This run uses the IHP SG13G2 PDK with a modified .lib file. The gates' delay, capacitance and power values were changed, so the results differ from those of the original IHP SG13G2. The other PDK files (.lef, .gds, wire RC) are unchanged.

### src/rtl/slavefifo2b_stream_out_rd.sv
// Stream-OUT read controller for the FX3 32-bit Slave FIFO, 2-bit address mode.
// Ports: clk_100/reset_; rd_mode_selected, check_en, flagc_d, flagd_d, data_in in;
//        slrd_rd_, sloe_rd_, rd_data, rd_data_valid, pkt_done, burst_words, err_count out.
module slavefifo2b_stream_out_rd #(
    parameter int RD_LATENCY = 2,
    parameter int TAIL_WORDS = 3,
    parameter int CNT_W      = 16
) (
    input  logic             clk_100,
    input  logic             reset_,
    input  logic             rd_mode_selected,
    input  logic             check_en,
    input  logic             flagc_d,
    input  logic             flagd_d,
    input  logic [31:0]      data_in,
    output logic             slrd_rd_,
    output logic             sloe_rd_,
    output logic [31:0]      rd_data,
    output logic             rd_data_valid,
    output logic             pkt_done,
    output logic [CNT_W-1:0] burst_words,
    output logic [CNT_W-1:0] err_count
);

    typedef enum logic [2:0] {
        S_IDLE  = 3'd0,
        S_WAIT  = 3'd1,
        S_READ  = 3'd2,
        S_TAIL  = 3'd3,
        S_DRAIN = 3'd4
    } state_t;

    localparam logic [2:0] TW = 3'(TAIL_WORDS);

    state_t                r_state;
    logic [2:0]            r_tail;
    logic [RD_LATENCY-1:0] r_pipe;
    logic                  r_oe_d;
    logic [CNT_W-1:0]      r_live;
    logic [31:0]           r_exp;

    logic w_oe;
    logic w_rd;

    // SLOE# leads SLRD# by a cycle: a read is only issued once OE was
    // already asserted in the previous cycle.
    assign w_oe = (r_state == S_READ) || (r_state == S_TAIL) ||
                  (r_state == S_DRAIN);
    assign w_rd = r_oe_d &&
                  (((r_state == S_READ) && flagd_d) ||
                   ((r_state == S_TAIL) && (r_tail != 3'd0)));

    assign slrd_rd_ = ~w_rd;
    assign sloe_rd_ = ~w_oe;

    always_ff @(posedge clk_100 or negedge reset_) begin
        if (!reset_) begin
            r_state       <= S_IDLE;
            r_tail        <= 3'd0;
            r_pipe        <= '0;
            r_oe_d        <= 1'b0;
            r_live        <= '0;
            r_exp         <= 32'd0;
            rd_data       <= 32'd0;
            rd_data_valid <= 1'b0;
            pkt_done      <= 1'b0;
            burst_words   <= '0;
            err_count     <= '0;
        end else begin
            r_oe_d        <= w_oe;
            r_pipe        <= {r_pipe[RD_LATENCY-2:0], w_rd};
            rd_data_valid <= r_pipe[RD_LATENCY-1];
            if (r_pipe[RD_LATENCY-1])
                rd_data <= data_in;
            pkt_done <= 1'b0;

            if (rd_data_valid)
                r_live <= r_live + CNT_W'(1);

            // Expected value resyncs to the received word on every capture.
            if (!rd_mode_selected) begin
                r_exp     <= 32'd0;
                err_count <= '0;
            end else if (rd_data_valid) begin
                if (check_en && (rd_data != r_exp) &&
                    (err_count != {CNT_W{1'b1}}))
                    err_count <= err_count + CNT_W'(1);
                r_exp <= rd_data + 32'd1;
            end

            case (r_state)
                S_IDLE: begin
                    if (rd_mode_selected)
                        r_state <= S_WAIT;
                end
                S_WAIT: begin
                    if (!rd_mode_selected) begin
                        r_state <= S_IDLE;
                    end else if (flagc_d) begin
                        if (flagd_d) begin
                            r_state <= S_READ;
                        end else begin
                            r_tail  <= TW;
                            r_state <= (TW == 3'd0) ? S_DRAIN : S_TAIL;
                        end
                    end
                end
                S_READ: begin
                    if (!rd_mode_selected) begin
                        r_state <= S_DRAIN;
                    end else if (!flagd_d) begin
                        r_tail  <= TW;
                        r_state <= (TW == 3'd0) ? S_DRAIN : S_TAIL;
                    end
                end
                S_TAIL: begin
                    if (w_rd)
                        r_tail <= r_tail - 3'd1;
                    if (!rd_mode_selected || (r_tail == 3'd0) ||
                        ((r_tail == 3'd1) && w_rd))
                        r_state <= S_DRAIN;
                end
                S_DRAIN: begin
                    // Leave only once the last captured word has been counted.
                    if ((r_pipe == '0) && !rd_data_valid) begin
                        pkt_done    <= 1'b1;
                        burst_words <= r_live;
                        r_live      <= '0;
                        r_state     <= rd_mode_selected ? S_WAIT : S_IDLE;
                    end
                end
                default: r_state <= S_IDLE;
            endcase
        end
    end

endmodule

### config.mk
export PLATFORM = ihp-sg13g2
export DESIGN_NAME = slavefifo2b_stream_out_rd
export DESIGN_NICKNAME = d
export VERILOG_FILES = /design/src/rtl/slavefifo2b_stream_out_rd.sv
export SDC_FILE = /design/constraint.sdc
export NUM_CORES = 1
export LEC_CHECK = 0
export BUFFER_PORTS_ARGS = -buffer_cell sg13g2_buf_1
export CAP_MARGIN = 0
export CORE_ASPECT_RATIO = 1.25
export CORE_MARGIN = 35
export CORE_UTILIZATION = 41
export DETAILED_ROUTE_END_ITERATION = 7
export GPL_TIMING_DRIVEN = 0
export HOLD_SLACK_MARGIN = 0.15
export LIB_FILES = /design/modified/sg13g2_stdcell_typ_1p20V_25C.lib
export PLACE_DENSITY = 0.74
export SYNTH_ARGS = -nofsm -noshare
export SYNTH_HDL_FRONTEND = slang
export SYNTH_SLANG_ARGS = --single-unit
### constraint.sdc
create_clock -name clk_100 -period 1.33 [get_ports clk_100]
set_input_delay 0.0665 -clock clk_100 [delete_from_list [all_inputs] [get_ports clk_100]]
set_output_delay 0.0665 -clock clk_100 [all_outputs]
set_load 0.01 [all_outputs]
### ihp-sg13g2_excerpts/config.mk
# From ihp-sg13g2/config.mk (excerpt)
# The design's config.mk overrides what is set with ?=.
export DONT_USE_CELLS += \
sg13g2_lgcp_1 \
sg13g2_sighold \
sg13g2_slgcp_1 \
sg13g2_dfrbp_2
export IO_PLACER_V ?= Metal2
export IO_PLACER_H ?= Metal3
export MIN_ROUTING_LAYER    ?= Metal2
export MAX_ROUTING_LAYER    ?= Metal5
### ihp-sg13g2_excerpts/tech.lef
# From ihp-sg13g2/lef/sg13g2_tech.lef (excerpt)
LAYER Metal2
  TYPE ROUTING ;
  DIRECTION VERTICAL ;
  PITCH 0.48 ;
  WIDTH 0.20 ;
END Metal2
LAYER Metal3
  TYPE ROUTING ;
  DIRECTION HORIZONTAL ;
  PITCH 0.42 ;
  WIDTH 0.20 ;
END Metal3
LAYER Metal4
  TYPE ROUTING ;
  DIRECTION VERTICAL ;
  PITCH 0.48 ;
  WIDTH 0.20 ;
END Metal4
LAYER Metal5
  TYPE ROUTING ;
  DIRECTION HORIZONTAL ;
  PITCH 0.42 ;
  WIDTH 0.20 ;
END Metal5
# From ihp-sg13g2/lef/sg13g2_stdcell.lef (excerpt)
SITE CoreSite
  CLASS CORE ;
  SIZE 0.48 BY 3.78 ;
END CoreSite
### ihp-sg13g2_excerpts/setRC.tcl
# From ihp-sg13g2/setRC.tcl (excerpt)
# Resistance in kohm and capacitance in pF, per um of wire. Final timing uses extracted values instead.
set_layer_rc -layer Metal2 -resistance 2.53519E-03 -capacitance 1.69121E-04
set_layer_rc -layer Metal3 -resistance 1.54329E-03 -capacitance 1.82832E-04
set_layer_rc -layer Metal4 -resistance 6.31424E-04 -capacitance 1.66454E-04
set_layer_rc -layer Metal5 -resistance 6.84051E-04 -capacitance 8.57431E-05
set_wire_rc -signal -resistance 2.07259E-03 -capacitance 1.73072E-04
set_wire_rc -clock -resistance 2.48603E-03 -capacitance 1.44812E-04
### ihp-sg13g2_excerpts/modified/cells.lib
/* modified .lib: these are not the original PDK's values */
/* An excerpt, not the whole library; the values are the modified ones that the flow read. It holds,
   for a selection of cell families, the type with the most instances after synthesis of run 1. Some
   cells of the worst setup path after layout of run 1 are included. Some of that path's arcs have
   their delay table, with only the index points near the path's slews and loads. Where several
   tables fit an arc's edges, the slowest sets its delay; tables that set no delay on this path are
   left out. The other tables are samples, cut to their first index points. Other cells, attributes
   and tables are omitted. */
/* /design/modified/sg13g2_stdcell_typ_1p20V_25C.lib (modified) */
library (sg13g2_stdcell_typ_1p20V_25C) {
  delay_model : table_lookup;
  capacitive_load_unit (1,pf);
  leakage_power_unit : "1pW";
  time_unit : "1ns";
  voltage_unit : "1V";
  input_threshold_pct_fall : 50;
  input_threshold_pct_rise : 50;
  nom_voltage : 1.2;
  output_threshold_pct_fall : 50;
  output_threshold_pct_rise : 50;
  slew_lower_threshold_pct_fall : 20;
  slew_lower_threshold_pct_rise : 20;
  slew_upper_threshold_pct_fall : 80;
  slew_upper_threshold_pct_rise : 80;
  power_lut_template (POWER_7x7ds1) {
    variable_1 : input_transition_time;
    variable_2 : total_output_net_capacitance;
  }
  lu_table_template (TIMING_DELAY_7x7ds1) {
    variable_1 : input_net_transition;
    variable_2 : total_output_net_capacitance;
  }
  power_lut_template (passive_POWER_7x1ds1) {
    variable_1 : input_transition_time;
  }
  cell (sg13g2_a21oi_1) {
    area : 9.072;
    cell_leakage_power : 174.005;
    pin (Y) {
      direction : "output";
      function : "!((A1*A2)+B1)";
      max_capacitance : 0.3;
      timing () {
        related_pin : "A1";
        timing_sense : negative_unate;
        timing_type : combinational;
        cell_rise (TIMING_DELAY_7x7ds1) {
          index_1 ("0.0186, 0.0966, 0.174");
          index_2 ("0.001, 0.0234, 0.039");
          values ( \
            "0.0356518, 0.135814, 0.204239", \
            "0.0552123, 0.160483, 0.22923", \
            "0.0659198, 0.181224, 0.250846" \
          );
        }
      }
    }
    pin (A1) {
      direction : "input";
      capacitance : 0.00328517;
    }
    pin (A2) {
      direction : "input";
      capacitance : 0.00332394;
    }
    pin (B1) {
      direction : "input";
      capacitance : 0.00313734;
    }
  }
  cell (sg13g2_and2_1) {
    area : 9.072;
    cell_leakage_power : 149.995;
    pin (X) {
      direction : "output";
      function : "(A*B)";
      max_capacitance : 0.3;
      timing () {
        related_pin : "A";
        timing_sense : positive_unate;
        timing_type : combinational;
        cell_rise (TIMING_DELAY_7x7ds1) {
          index_1 ("0.0186, 0.0966, 0.174");
          index_2 ("0.001, 0.0234, 0.039");
          values ( \
            "0.0609937, 0.124275, 0.164482", \
            "0.0906082, 0.154785, 0.194922", \
            "0.110042, 0.174979, 0.215324" \
          );
        }
      }
    }
    pin (A) {
      direction : "input";
      capacitance : 0.00226288;
    }
    pin (B) {
      direction : "input";
      capacitance : 0.00225715;
    }
  }
  cell (sg13g2_buf_1) {
    area : 7.2576;
    cell_leakage_power : 150.031;
    pin (X) {
      direction : "output";
      function : "A";
      max_capacitance : 0.3;
      timing () {
        related_pin : "A";
        timing_sense : positive_unate;
        timing_type : combinational;
        cell_rise (TIMING_DELAY_7x7ds1) {
          index_1 ("0.0186, 0.0966, 0.174");
          index_2 ("0.0234, 0.039, 0.0648");
          values ( \
            "0.0795673, 0.109635, 0.159265", \
            "0.102967, 0.133084, 0.182636", \
            "0.117838, 0.147897, 0.197533" \
          );
        }
      }
    }
    pin (A) {
      direction : "input";
      capacitance : 0.00258026;
    }
  }
  cell (sg13g2_dfrbpq_1) {
    area : 48.9888;
    cell_leakage_power : 806.615;
    pin (Q) {
      direction : "output";
      function : "IQ";
      max_capacitance : 0.3;
      timing () {
        related_pin : "CLK";
        timing_sense : non_unate;
        timing_type : rising_edge;
        cell_fall (TIMING_DELAY_7x7ds1) {
          index_1 ("0.0186, 0.0966");
          index_2 ("0.001, 0.0234, 0.039");
          values ( \
            "0.103371, 0.140109, 0.1633", \
            "0.128569, 0.165392, 0.188674" \
          );
        }
      }
    }
    pin (CLK) {
      direction : "input";
      capacitance : 0.00326822;
      internal_power () {
        rise_power (passive_POWER_7x1ds1) {
          index_1 ("0.0186, 0.0966");
          values ( \
            "0.00651761, 0.00628969" \
          );
        }
      }
    }
    pin (D) {
      direction : "input";
      capacitance : 0.00167515;
    }
    pin (RESET_B) {
      direction : "input";
      capacitance : 0.00600226;
    }
    ff (IQ,IQN) {
      clear : "RESET_B'";
      clocked_on : "CLK";
      next_state : "D";
    }
  }
  cell (sg13g2_inv_1) {
    area : 5.4432;
    cell_leakage_power : 71.1936;
    pin (Y) {
      direction : "output";
      function : "!(A)";
      max_capacitance : 0.3;
      timing () {
        related_pin : "A";
        timing_sense : negative_unate;
        timing_type : combinational;
        cell_rise (TIMING_DELAY_7x7ds1) {
          index_1 ("0.0186, 0.0966");
          index_2 ("0.001, 0.0234");
          values ( \
            "0.0131614, 0.054334", \
            "0.0254934, 0.0815226" \
          );
        }
      }
    }
    pin (A) {
      direction : "input";
      capacitance : 0.00243733;
    }
  }
  cell (sg13g2_mux2_1) {
    area : 18.144;
    cell_leakage_power : 436.02;
    pin (X) {
      direction : "output";
      function : "(!S*A0)+(S*A1)";
      max_capacitance : 0.3;
      timing () {
        related_pin : "S";
        timing_sense : negative_unate;
        timing_type : combinational;
        when : "(A0 * !A1)";
        cell_rise (TIMING_DELAY_7x7ds1) {
          index_1 ("0.0186, 0.0966");
          index_2 ("0.001, 0.0234");
          values ( \
            "0.104006, 0.166324", \
            "0.133977, 0.196388" \
          );
        }
      }
      internal_power () {
        related_pin : "S";
        rise_power (POWER_7x7ds1) {
          index_1 ("0.0186, 0.0966");
          index_2 ("0.001, 0.0234, 0.039");
          values ( \
            "0.00571837, 0.00595814, 0.00597547", \
            "0.00566082, 0.00588844, 0.00592523" \
          );
        }
      }
    }
    pin (A0) {
      direction : "input";
      capacitance : 0.0025303;
    }
    pin (A1) {
      direction : "input";
      capacitance : 0.002625;
    }
    pin (S) {
      direction : "input";
      capacitance : 0.00459578;
    }
  }
  cell (sg13g2_nand2_1) {
    area : 7.2576;
    cell_leakage_power : 117.806;
    pin (Y) {
      direction : "output";
      function : "!(A*B)";
      max_capacitance : 0.3;
    }
    pin (A) {
      direction : "input";
      capacitance : 0.0026262;
    }
    pin (B) {
      direction : "input";
      capacitance : 0.00271009;
    }
  }
  cell (sg13g2_nand4_1) {
    area : 10.8864;
    pin (Y) {
      direction : "output";
      function : "!(A*B*C*D)";
      max_capacitance : 0.3;
      timing () {
        related_pin : "C";
        timing_sense : negative_unate;
        timing_type : combinational;
        cell_fall (TIMING_DELAY_7x7ds1) {
          index_1 ("0.0186, 0.0966, 0.174");
          index_2 ("0.001, 0.0234");
          values ( \
            "0.0744383, 0.241687", \
            "0.0985496, 0.269876", \
            "0.115397, 0.29438" \
          );
        }
      }
    }
    pin (A) {
      direction : "input";
      capacitance : 0.00261264;
    }
    pin (B) {
      direction : "input";
      capacitance : 0.00273941;
    }
    pin (C) {
      direction : "input";
      capacitance : 0.00275645;
    }
    pin (D) {
      direction : "input";
      capacitance : 0.0027294;
    }
  }
  cell (sg13g2_nor2_1) {
    area : 7.2576;
    cell_leakage_power : 128.531;
    pin (Y) {
      direction : "output";
      function : "!(A+B)";
      max_capacitance : 0.3;
    }
    pin (A) {
      direction : "input";
      capacitance : 0.00328393;
    }
    pin (B) {
      direction : "input";
      capacitance : 0.00315258;
    }
  }
  cell (sg13g2_nor4_1) {
    area : 10.8864;
    pin (Y) {
      direction : "output";
      function : "!(A+B+C+D)";
      max_capacitance : 0.3;
      timing () {
        related_pin : "A";
        timing_sense : negative_unate;
        timing_type : combinational;
        cell_rise (TIMING_DELAY_7x7ds1) {
          index_1 ("0.0186, 0.0966");
          index_2 ("0.001, 0.0234, 0.039");
          values ( \
            "0.0683633, 0.225735, 0.333922", \
            "0.083285, 0.241117, 0.349578" \
          );
        }
      }
    }
    pin (A) {
      direction : "input";
      capacitance : 0.00322569;
    }
    pin (B) {
      direction : "input";
      capacitance : 0.00324324;
    }
    pin (C) {
      direction : "input";
      capacitance : 0.00321012;
    }
    pin (D) {
      direction : "input";
      capacitance : 0.0030592;
    }
  }
  cell (sg13g2_o21ai_1) {
    area : 9.072;
    cell_leakage_power : 112.71;
    pin (Y) {
      direction : "output";
      function : "!((A1+A2)*B1)";
      max_capacitance : 0.3;
      timing () {
        related_pin : "A1";
        timing_sense : negative_unate;
        timing_type : combinational;
        cell_rise (TIMING_DELAY_7x7ds1) {
          index_1 ("0.0186, 0.0966, 0.174");
          index_2 ("0.001, 0.0234, 0.039");
          values ( \
            "0.0528048, 0.176665, 0.261477", \
            "0.0753252, 0.202265, 0.287301", \
            "0.0899684, 0.224174, 0.309521" \
          );
        }
      }
    }
    pin (A1) {
      direction : "input";
      capacitance : 0.00330412;
    }
    pin (A2) {
      direction : "input";
      capacitance : 0.00327379;
    }
    pin (B1) {
      direction : "input";
      capacitance : 0.00314544;
    }
  }
  cell (sg13g2_or2_1) {
    area : 9.072;
    cell_leakage_power : 201.066;
    pin (X) {
      direction : "output";
      function : "(A+B)";
      max_capacitance : 0.3;
      timing () {
        related_pin : "A";
        timing_sense : positive_unate;
        timing_type : combinational;
        cell_rise (TIMING_DELAY_7x7ds1) {
          index_1 ("0.0186, 0.0966");
          index_2 ("0.001, 0.0234");
          values ( \
            "0.03382, 0.0734046", \
            "0.0561182, 0.0960168" \
          );
        }
      }
    }
    pin (A) {
      direction : "input";
      capacitance : 0.0025675;
    }
    pin (B) {
      direction : "input";
      capacitance : 0.002389;
    }
  }
  cell (sg13g2_xor2_1) {
    area : 14.5152;
    cell_leakage_power : 160.791;
    pin (X) {
      direction : "output";
      function : "(A^B)";
      max_capacitance : 0.3;
      timing () {
        related_pin : "A";
        timing_sense : positive_unate;
        timing_type : combinational;
        when : "!B";
        cell_fall (TIMING_DELAY_7x7ds1) {
          index_1 ("0.0186, 0.0966");
          index_2 ("0.001, 0.0234, 0.039");
          values ( \
            "0.0543473, 0.0924978, 0.114454", \
            "0.0722808, 0.11106, 0.133126" \
          );
        }
      }
      internal_power () {
        related_pin : "B";
        rise_power (POWER_7x7ds1) {
          index_1 ("0.0186, 0.0966, 0.174");
          index_2 ("0.001, 0.0234, 0.039");
          values ( \
            "0.00460136, 0.00433023, 0.00419007", \
            "0.00415011, 0.00411417, 0.0040236", \
            "0.00404933, 0.00406304, 0.00399658" \
          );
        }
      }
    }
    pin (A) {
      direction : "input";
      capacitance : 0.00471112;
    }
    pin (B) {
      direction : "input";
      capacitance : 0.0042112;
    }
  }
}
(results with the modified .lib)
==> The excerpt's cells in the synthesized netlist of run 1 <==
{ "synth_cells_by_type": {"columns": ["cell_type", "n", "total_area_um2"], "rows": [
  ["dfrbpq_1", 123, 6025.6],
  ["xor2_1", 57, 827.4],
  ["o21ai_1", 53, 480.8],
  ["nor2_1", 53, 384.7],
  ["mux2_1", 50, 907.2],
  ["nand2_1", 42, 304.8],
  ["a21oi_1", 35, 317.5],
  ["inv_1", 25, 136.1],
  ["buf_1", 23, 166.9],
  ["and2_1", 16, 145.2],
  ["nand4_1", 13, 141.5],
  ["nor4_1", 12, 130.6],
  ["or2_1", 6, 54.4],
  ["types not in the excerpt (20)", 99, 1150.3],
  ["all cells", 607, 11173.1]
]} }

==> Worst setup path after layout of run 1, arc by arc <==
Loads are pin plus wire capacitance. Wire resistance can move a delay away from a plain table lookup.
{ "layout_launch": {"path_type": "flip-flop to flip-flop", "launch_clk_at_ns": 0.2470} }
{ "layout_arcs": {"columns": ["cell_type", "pins", "edges", "input_wire_delay_ns", "in_slew_ns", "load_pF", "cell_delay_ns", "out_arrival_ns"], "rows": [
  ["dfrbpq_1", "CLK -> Q", "rise -> fall", 0.0000, 0.0168, 0.0366, 0.1584, 0.4054],
  ["xor2_1", "A -> X", "fall -> fall", 0.0014, 0.0787, 0.0051, 0.0752, 0.4819],
  ["nor4_1", "A -> Y", "fall -> rise", 0.0000, 0.0354, 0.0073, 0.1156, 0.5975],
  ["nand4_1", "C -> Y", "rise -> fall", 0.0001, 0.1044, 0.0214, 0.2564, 0.8541],
  ["nor2_2", "B -> Y", "fall -> rise", 0.0006, 0.2463, 0.0399, 0.1416, 0.9964],
  ["buf_2", "A -> X", "rise -> rise", 0.0002, 0.1218, 0.0208, 0.0912, 1.0878],
  ["buf_1", "A -> X", "rise -> rise", 0.0002, 0.0379, 0.0374, 0.1117, 1.1997],
  ["nor3_1", "A -> Y", "rise -> fall", 0.0010, 0.1088, 0.0062, 0.0461, 1.2469],
  ["mux2_1", "S -> X", "fall -> rise", 0.0001, 0.0296, 0.0021, 0.1113, 1.3582]
]} }
{ "layout_path_end": {"arrival_time_ns": 1.3582, "required_time_ns": 1.4992, "slack_ns": 0.1410} }

(results with the modified .lib)
==> flow_metrics.py, run 1 <==
metrics = {
    "outcome": {
        "status": "finished, violations left",
        "violations": "max-fanout violations",
    },
    "logic_synthesis": {
        "netlist.area_leader.share": 0.539,
        "synth_warnings": 1,
        "avgSynthCellArea_um2": 18.4,
        "synth_commonest_cells": "123 x dfrbpq_1, 57 x xor2_1, 53 x nor2_1, 53 x o21ai_1, 50 x mux2_1",
        "netlist_area_um2": 11200,
        "synthFlopType": "dfrbpq_1",
        "synth_cell_type_count": 33,
        "synth_cells": 607,
        "ys_top_cells_by_area": "dfrbpq_1 54%, mux2_1 8.1%, xor2_1 7.4%, o21ai_1 4.3%, nor2_1 3.4%",
        "ys_seq_area_frac": 0.539,
        "synth_seq_cells": 123,
        "syn-num-nets": 645,
        "synth_area_leader_cell": "dfrbpq_1",
        "yosysMostFrequentCell": "dfrbpq_1",
    },
    "finish": {
        "drive_gt1_frac": 0.0824,
        "antenna_cells": 0,
        "fin_util": 0.540,
        "syn_to_final_growth_pct": 29.3,
        "fin_nets": 884,
    },
    "worst_setup_path": {
        "cpMaxStageDelayCell": "nand4_1",
        "critPathMaxStageDelay_ns": 0.26,
        "path_delay_family": "simple AND/OR/NAND/NOR gates",
        "path_max_fanout": 8,
        "criticalPathCategory": "register to register",
        "cp-start-kind": "register",
        "cp.buffers_inverters": 2,
        "worstPathCellList": "xor2_1 > nor4_1 > nand4_1 > nor2_2 > buf_2 > buf_1 > nor3_1 > mux2_1",
        "worstPathArrival_ns": 1.36,
        "required_ns": 1.50,
        "cp-end-kind": "register",
    },
    "route": {
        "wl_mm": 25.8,
        "firstDrtPassIters": 4,
        "avgRoutedWirePerCell_um": 30.4,
        "ant_nets": 0,
        "drc": 0,
        "viasPerCell": 6.10,
        "drt_iter0_drc": 275,
        "num_vias": 5182,
    },
    "die": {
        "die_y_um": 255,
        "dieArea_um2": 55400,
        "fp-row-count": 48,
        "core_area_um2": 26700,
        "die_width_um": 218,
        "start_util": 0.418,
        "io_pins": 106,
        "tap_cells": 0,
    },
    "clocking": {
        "cts_setup_buffers": 0,
        "clockBufferDepth": 3,
        "clk_latency_ns": 0.25,
        "root_buffer": "buf_8",
        "cts_buffers": 49,
        "clkSlewWorstSetupHoldPaths_ns": 0.02,
        "cts_tree": "built",
        "clkSinkCount": 123,
        "htreeDepth": 5,
    },
    "global_route": {
        "grt_usage": 0.0620,
        "grt-ovfl-total": 0,
        "grt_pass1_wl_mm": 39.3,
        "grt_max_degree": 17,
        "grt_pass1_vias": 5404,
        "grt_antenna_before_repair": 0,
    },
    "min_path": {
        "hp-class": "register to register",
    },
    "sta": {
        "whs_ns": 0.187,
        "finalSetupViolCount": 0,
        "final_hold_viol_count": 0,
        "fin_skew_ns": 0.00641,
        "rsz0062_at_grt": "false",
        "tightest_slew_ns": 0.262,
        "slew_viol_final": 0,
        "period_needed_ns": 1.19,
        "max_freq_ghz": 0.841,
        "fin_tns_setup_ns": 0,
        "slew_headroom": 0.895,
        "drv_fanout": 1,
        "fin_crit_sh": 0.894,
    },
    "power": {
        "p_total_mw": 9.12,
        "max-vdd-ir-drop_mv": 15.9,
        "static-leakage-power_nw": 1480,
        "p_per_area_nw_per_um2": 631,
    },
    "placement": {
        "io_buffers": 104,
        "globalplace.congestion": 0.543,
        "dp_hpwl_mm": 19.1,
    },
    "job": {
        "max_cap_violations": 0,
    },
}
-- worst reg2reg max path: cells and delay by family, from the launching register on --
kind	cells	stage delay (ns)
mux	1	0.11
buf+inv	2	0.20
flops	1	0.16
xor+xnor	1	0.08
simple gates	4	0.57
-- placed cells by master (no fill, tap or decap), types with 2 or more instances in the layout --
| cell type | synthesis | layout |
|---|---|---|
| or4_1 | 2 | 2 |
| mux2_1 | 50 | 50 |
| nand2b_1 | 4 | 4 |
| a21o_1 | 3 | 3 |
| xnor2_1 | 20 | 20 |
| buf_2 | 8 | 13 |
| a21oi_1 | 35 | 35 |
| nor2b_1 | 3 | 3 |
| buf_1 | 23 | 171 |
| and4_1 | 6 | 6 |
| nor3_1 | 17 | 17 |
| nand4_1 | 13 | 13 |
| nor2_1 | 53 | 53 |
| nand3_1 | 20 | 20 |
| buf_4 | 2 | 2 |
| buf_16 | 0 | 16 |
| and3_1 | 3 | 3 |
| inv_1 | 25 | 25 |
| or3_1 | 3 | 3 |
| dfrbpq_1 | 123 | 123 |
| nor4_1 | 12 | 12 |
| nand2_1 | 42 | 42 |
| o21ai_1 | 53 | 53 |
| and2_1 | 16 | 16 |
| buf_8 | 1 | 34 |
| xor2_1 | 57 | 57 |
| dlygate4sd3_1 | 0 | 40 |
| or2_1 | 6 | 6 |
-- state kept, by name, indices dropped and copies added, names as in the netlist --
signal         cells
rd_data           32
rd_data_valid      1
burst_words       16
r_exp             32
err_count         16
r_state            3
r_pipe             2
r_tail             3
r_live            16
pkt_done           1
r_oe_d             1
-- cell families (layout without fill, tap and decap cells) --
kind of cell              Yosys count  in the layout  synth area share
and+or+nand+nor                   204            204             0.162
DFF                               123            123             0.539
AOI/OAI and AO/OA                  92             92            0.0762
xor gates and xnor gates           77             77             0.100
buffers and inverters              60            302            0.0396
muxes                              51             51            0.0830
-- worst paths after layout --
path,cells after the start,from,end,slack [ns]
hold reg to reg,2,r_tail[2]$_DFFE_PN0P_,r_tail[2]$_DFFE_PN0P_,0.19
min in group asynchronous,3,reset_,r_tail[0]$_DFFE_PN0P_,0.38
hold / removal,2,r_tail[2]$_DFFE_PN0P_,r_tail[2]$_DFFE_PN0P_,0.19
setup reg to reg,8,rd_data[7]$_DFFE_PN0P_,err_count[10]$_DFFE_PN0P_,0.14
setup / recovery,8,rd_data[7]$_DFFE_PN0P_,err_count[10]$_DFFE_PN0P_,0.14
max in group asynchronous,5,reset_,rd_data[19]$_DFFE_PN0P_,0.54
-- through the flow --
| step | setup WS, ns | cell area, um^2 | cells |
|---|---|---|---|
| 4_1_cts | 0.0995 | 14400 | 849 |
| 5_1_grt | 0.0102 | 14400 | 849 |
| 2_1_floorplan | 0.354 | 11200 | 607 |
| 3_3_place_gp | -1.12 | 11900 | 711 |
| 6_report | 0.141 | 14400 | 849 |
| 3_5_place_dp | 0.108 | 12200 | 755 |
-- power breakdown --
group | switching, mW | internal [mW]
logic | 0.794 | 0.524
registers | 0.481 | 3.36
clock network | 1.57 | 2.39
total | 2.85 | 6.27
-- routing by layer --
metal   GRT usage  wire (um)
Metal5          0          0
Metal4          0        959
Metal3     0.0993      11500
Metal2      0.154      13400
-- what timing repair did --
item                                    in CTS  in global routing
gates resized for setup                      0                  0
hold buffers                                40                  0
endpoints found under the setup margin       0                  1
hold endpoints to repair                    55                  0
-- area by class of cell --
type / instances / area, um^2
sequential: 123 / 6030
multi-input combinational: 424 / 4700
clock buffer: 54 / 1550
fill: 1399 / 12300
inverter: 25 / 136
buffer: 35 / 307
timing repair buffer: 188 / 1730
No activity file was read; power rests on OpenSTA's default activity.
==> run 2: changes to the inputs <==
--- a/config.mk
+++ b/config.mk
@@ -14,7 +14,7 @@
 export GPL_TIMING_DRIVEN = 0
 export HOLD_SLACK_MARGIN = 0.15
 export LIB_FILES = /design/modified/sg13g2_stdcell_typ_1p20V_25C.lib
-export PLACE_DENSITY = 0.74
+export RECOVER_POWER = 50
 export SYNTH_ARGS = -nofsm -noshare
 export SYNTH_HDL_FRONTEND = slang
 export SYNTH_SLANG_ARGS = --single-unit
(results with the modified .lib)
==> run 2 against run 1 <==
Against the previous run: fmax down 2.1%; first-iteration DRC count down 7.3%; clock-buffer cell count unchanged; critical endpoint unchanged; the run still ends with max-fanout violations unresolved; sequential cell count unchanged.
==> flow_metrics.py, run 2 (synthesis results as in run 1) <==
metrics = {
    "outcome": {
        "status": "finished, violations left",
        "violations": "max-fanout violations",
    },
    "finish": {
        "fin_util": 0.540,
        "antenna_cells": 0,
        "drive_gt1_frac": 0.0824,
        "fin_nets": 884,
        "nFillCells": 1421,
        "reg_top3": "r_exp x32, rd_data x32",
        "syn_to_final_growth_pct": 29.2,
        "final_common_cell": "buf_1",
        "final_cells": 849,
        "mostFrequentLayoutCells": "172 x buf_1, 123 x dfrbpq_1, 57 x xor2_1",
    },
    "placement": {
        "dp_hpwl_mm": 19.9,
        "globalplace.congestion": 0.561,
        "detailedPlace.worstSlack_ns": 0.143,
        "dp.cells": 756,
        "io_buffers": 104,
    },
    "die": {
        "dieArea_um2": 55400,
        "core_area_um2": 26700,
        "die_width_um": 218,
        "start_util": 0.418,
        "fp-row-count": 48,
        "io_pins": 106,
        "tap_cells": 0,
        "die_y_um": 255,
    },
    "job": {
        "max_cap_violations": 0,
    },
    "sta": {
        "fin_tns_setup_ns": 0,
        "tightest_slew_ns": 0.272,
        "postLayoutSetupSlackWorst_ns": 0.115,
        "fin_skew_ns": 0.0196,
        "drv_fanout": 1,
        "slew_viol_final": 0,
        "final_hold_viol_count": 0,
        "max_freq_ghz": 0.823,
        "fin_crit_sh": 0.913,
        "rsz0062_at_grt": "false",
        "slew_headroom": 0.892,
        "period_needed_ns": 1.21,
        "finalSetupViolCount": 0,
    },
    "power": {
        "combPwrFrac": 0.144,
        "internal_power_mw": 6.27,
        "p_per_area_nw_per_um2": 633,
        "pwr-share-clk": 0.436,
        "seqPwrFrac": 0.419,
        "static-leakage-power_nw": 1470,
        "max-vdd-ir-drop_mv": 5.95,
        "p_sw_frac": 0.313,
        "p_switching_mw": 2.87,
    },
    "route": {
        "wl_mm": 26.1,
        "ant_nets": 0,
        "avgRoutedWirePerCell_um": 30.7,
        "firstDrtPassIters": 4,
        "viasPerCell": 6.12,
        "drt_iter0_drc": 255,
        "num_vias": 5200,
        "drc": 0,
    },
    "clocking": {
        "cts_buffers": 49,
        "htreeDepth": 5,
        "clk_latency_ns": 0.26,
        "clkSlewWorstSetupHoldPaths_ns": 0.02,
        "clkSinkCount": 123,
        "root_buffer": "buf_8",
        "cts_tree": "built",
        "clockBufferDepth": 3,
        "cts_setup_buffers": 0,
    },
    "global_route": {
        "grt-ovfl-total": 0,
        "grt_pass1_wl_mm": 39.4,
        "grt_max_degree": 17,
        "grt_pass1_vias": 5370,
        "grt_usage": 0.0620,
        "grt_antenna_before_repair": 0,
    },
    "worst_setup_path": {
        "required_ns": 1.51,
        "path_max_fanout": 8,
        "cp-end-kind": "register",
        "cp-start-kind": "register",
        "criticalPathCategory": "register to register",
        "worstPathArrival_ns": 1.39,
    },
    "min_path": {
        "hp-class": "input port to asynchronous set/reset pin",
    },
}
run 2: changes by cell type in the layout (fill, tap and decap cells not counted):
cell	previous run	this run
dlygate4sd3_1	40	39
buf_1	171	172
run 2: final timing paths:
| check | end | depth (start not counted) | startpoint | slack [ns] |
|---|---|---|---|---|
| worst max-delay path | err_count[10]$_DFFE_PN0P_ | 8 | rd_data[19]$_DFFE_PN0P_ | 0.12 |
| worst min-delay path | r_live[4]$_DFF_PN0_ | 3 | reset_ | 0.16 |
| worst max register to register | err_count[10]$_DFFE_PN0P_ | 8 | rd_data[19]$_DFFE_PN0P_ | 0.12 |
| worst min register to register | r_tail[2]$_DFFE_PN0P_ | 2 | r_tail[2]$_DFFE_PN0P_ | 0.19 |
| max in group asynchronous | r_exp[10]$_DFFE_PN0P_ | 5 | reset_ | 0.70 |
| min in group clk_100 | r_tail[2]$_DFFE_PN0P_ | 2 | r_tail[2]$_DFFE_PN0P_ | 0.19 |
run 2: timing repair:
| action | 4_1_cts | 5_1_grt |
|---|---|---|
| gates resized for setup | 0 | 0 |
| hold endpoints to repair | 48 | 0 |
| hold buffers | 39 | 0 |
run 2: metrics by stage:
| step | area, um^2 | hold slack [ns] | total power, mW |
|---|---|---|---|
| after CTS | 14400 | 0.174 | 9.19 |
| after detailed placement | 12300 | 0.131 | 5.12 |
| after global routing | 14400 | 0.152 | 9.59 |
| after global placement | 11900 | 0.130 | 5.06 |
| final | 14400 | 0.163 | 9.14 |
| after floorplan | 11200 | 0.128 | 4.42 |
run 2: power by group through the flow:
stage	Sequential [mW]	Clock, mW	Combinational, mW
3_5_place_dp	3.85	0	1.27
6_report	3.83	3.99	1.32
3_3_place_gp	3.84	0	1.22
2_1_floorplan	3.79	0	0.634
4_1_cts	3.83	4.02	1.33
5_1_grt	3.91	4.20	1.48
run 2: layer usage:
layer,part of all wire,wire length [um],GRT usage
Metal2,0.53,13700,0.157
Metal3,0.44,11400,0.0966
Metal4,0.035,901,0.000697
Metal5,0.000077,2,0
run 2: worst max-delay path, stage by stage (launching register included):
cell and delay [ns]:
dfrbpq_1 0.19, xor2_1 0.06, nor4_1 0.11, nand4_1 0.28, nor2_2 0.15, buf_2 0.08, buf_1 0.11, nor3_1 0.05
mux2_1 0.11
run 2: area by class of cell:
| class | count | area [um^2] | share of cell area |
|---|---|---|---|
| flip-flops and latches | 123 | 6030 | 0.417 |
| multi-input cells | 424 | 4700 | 0.326 |
| repair buffers | 188 | 1720 | 0.119 |
| clock buffers | 54 | 1550 | 0.107 |
| plain buffers | 35 | 307 | 0.0212 |
| inverters | 25 | 136 | 0.00942 |
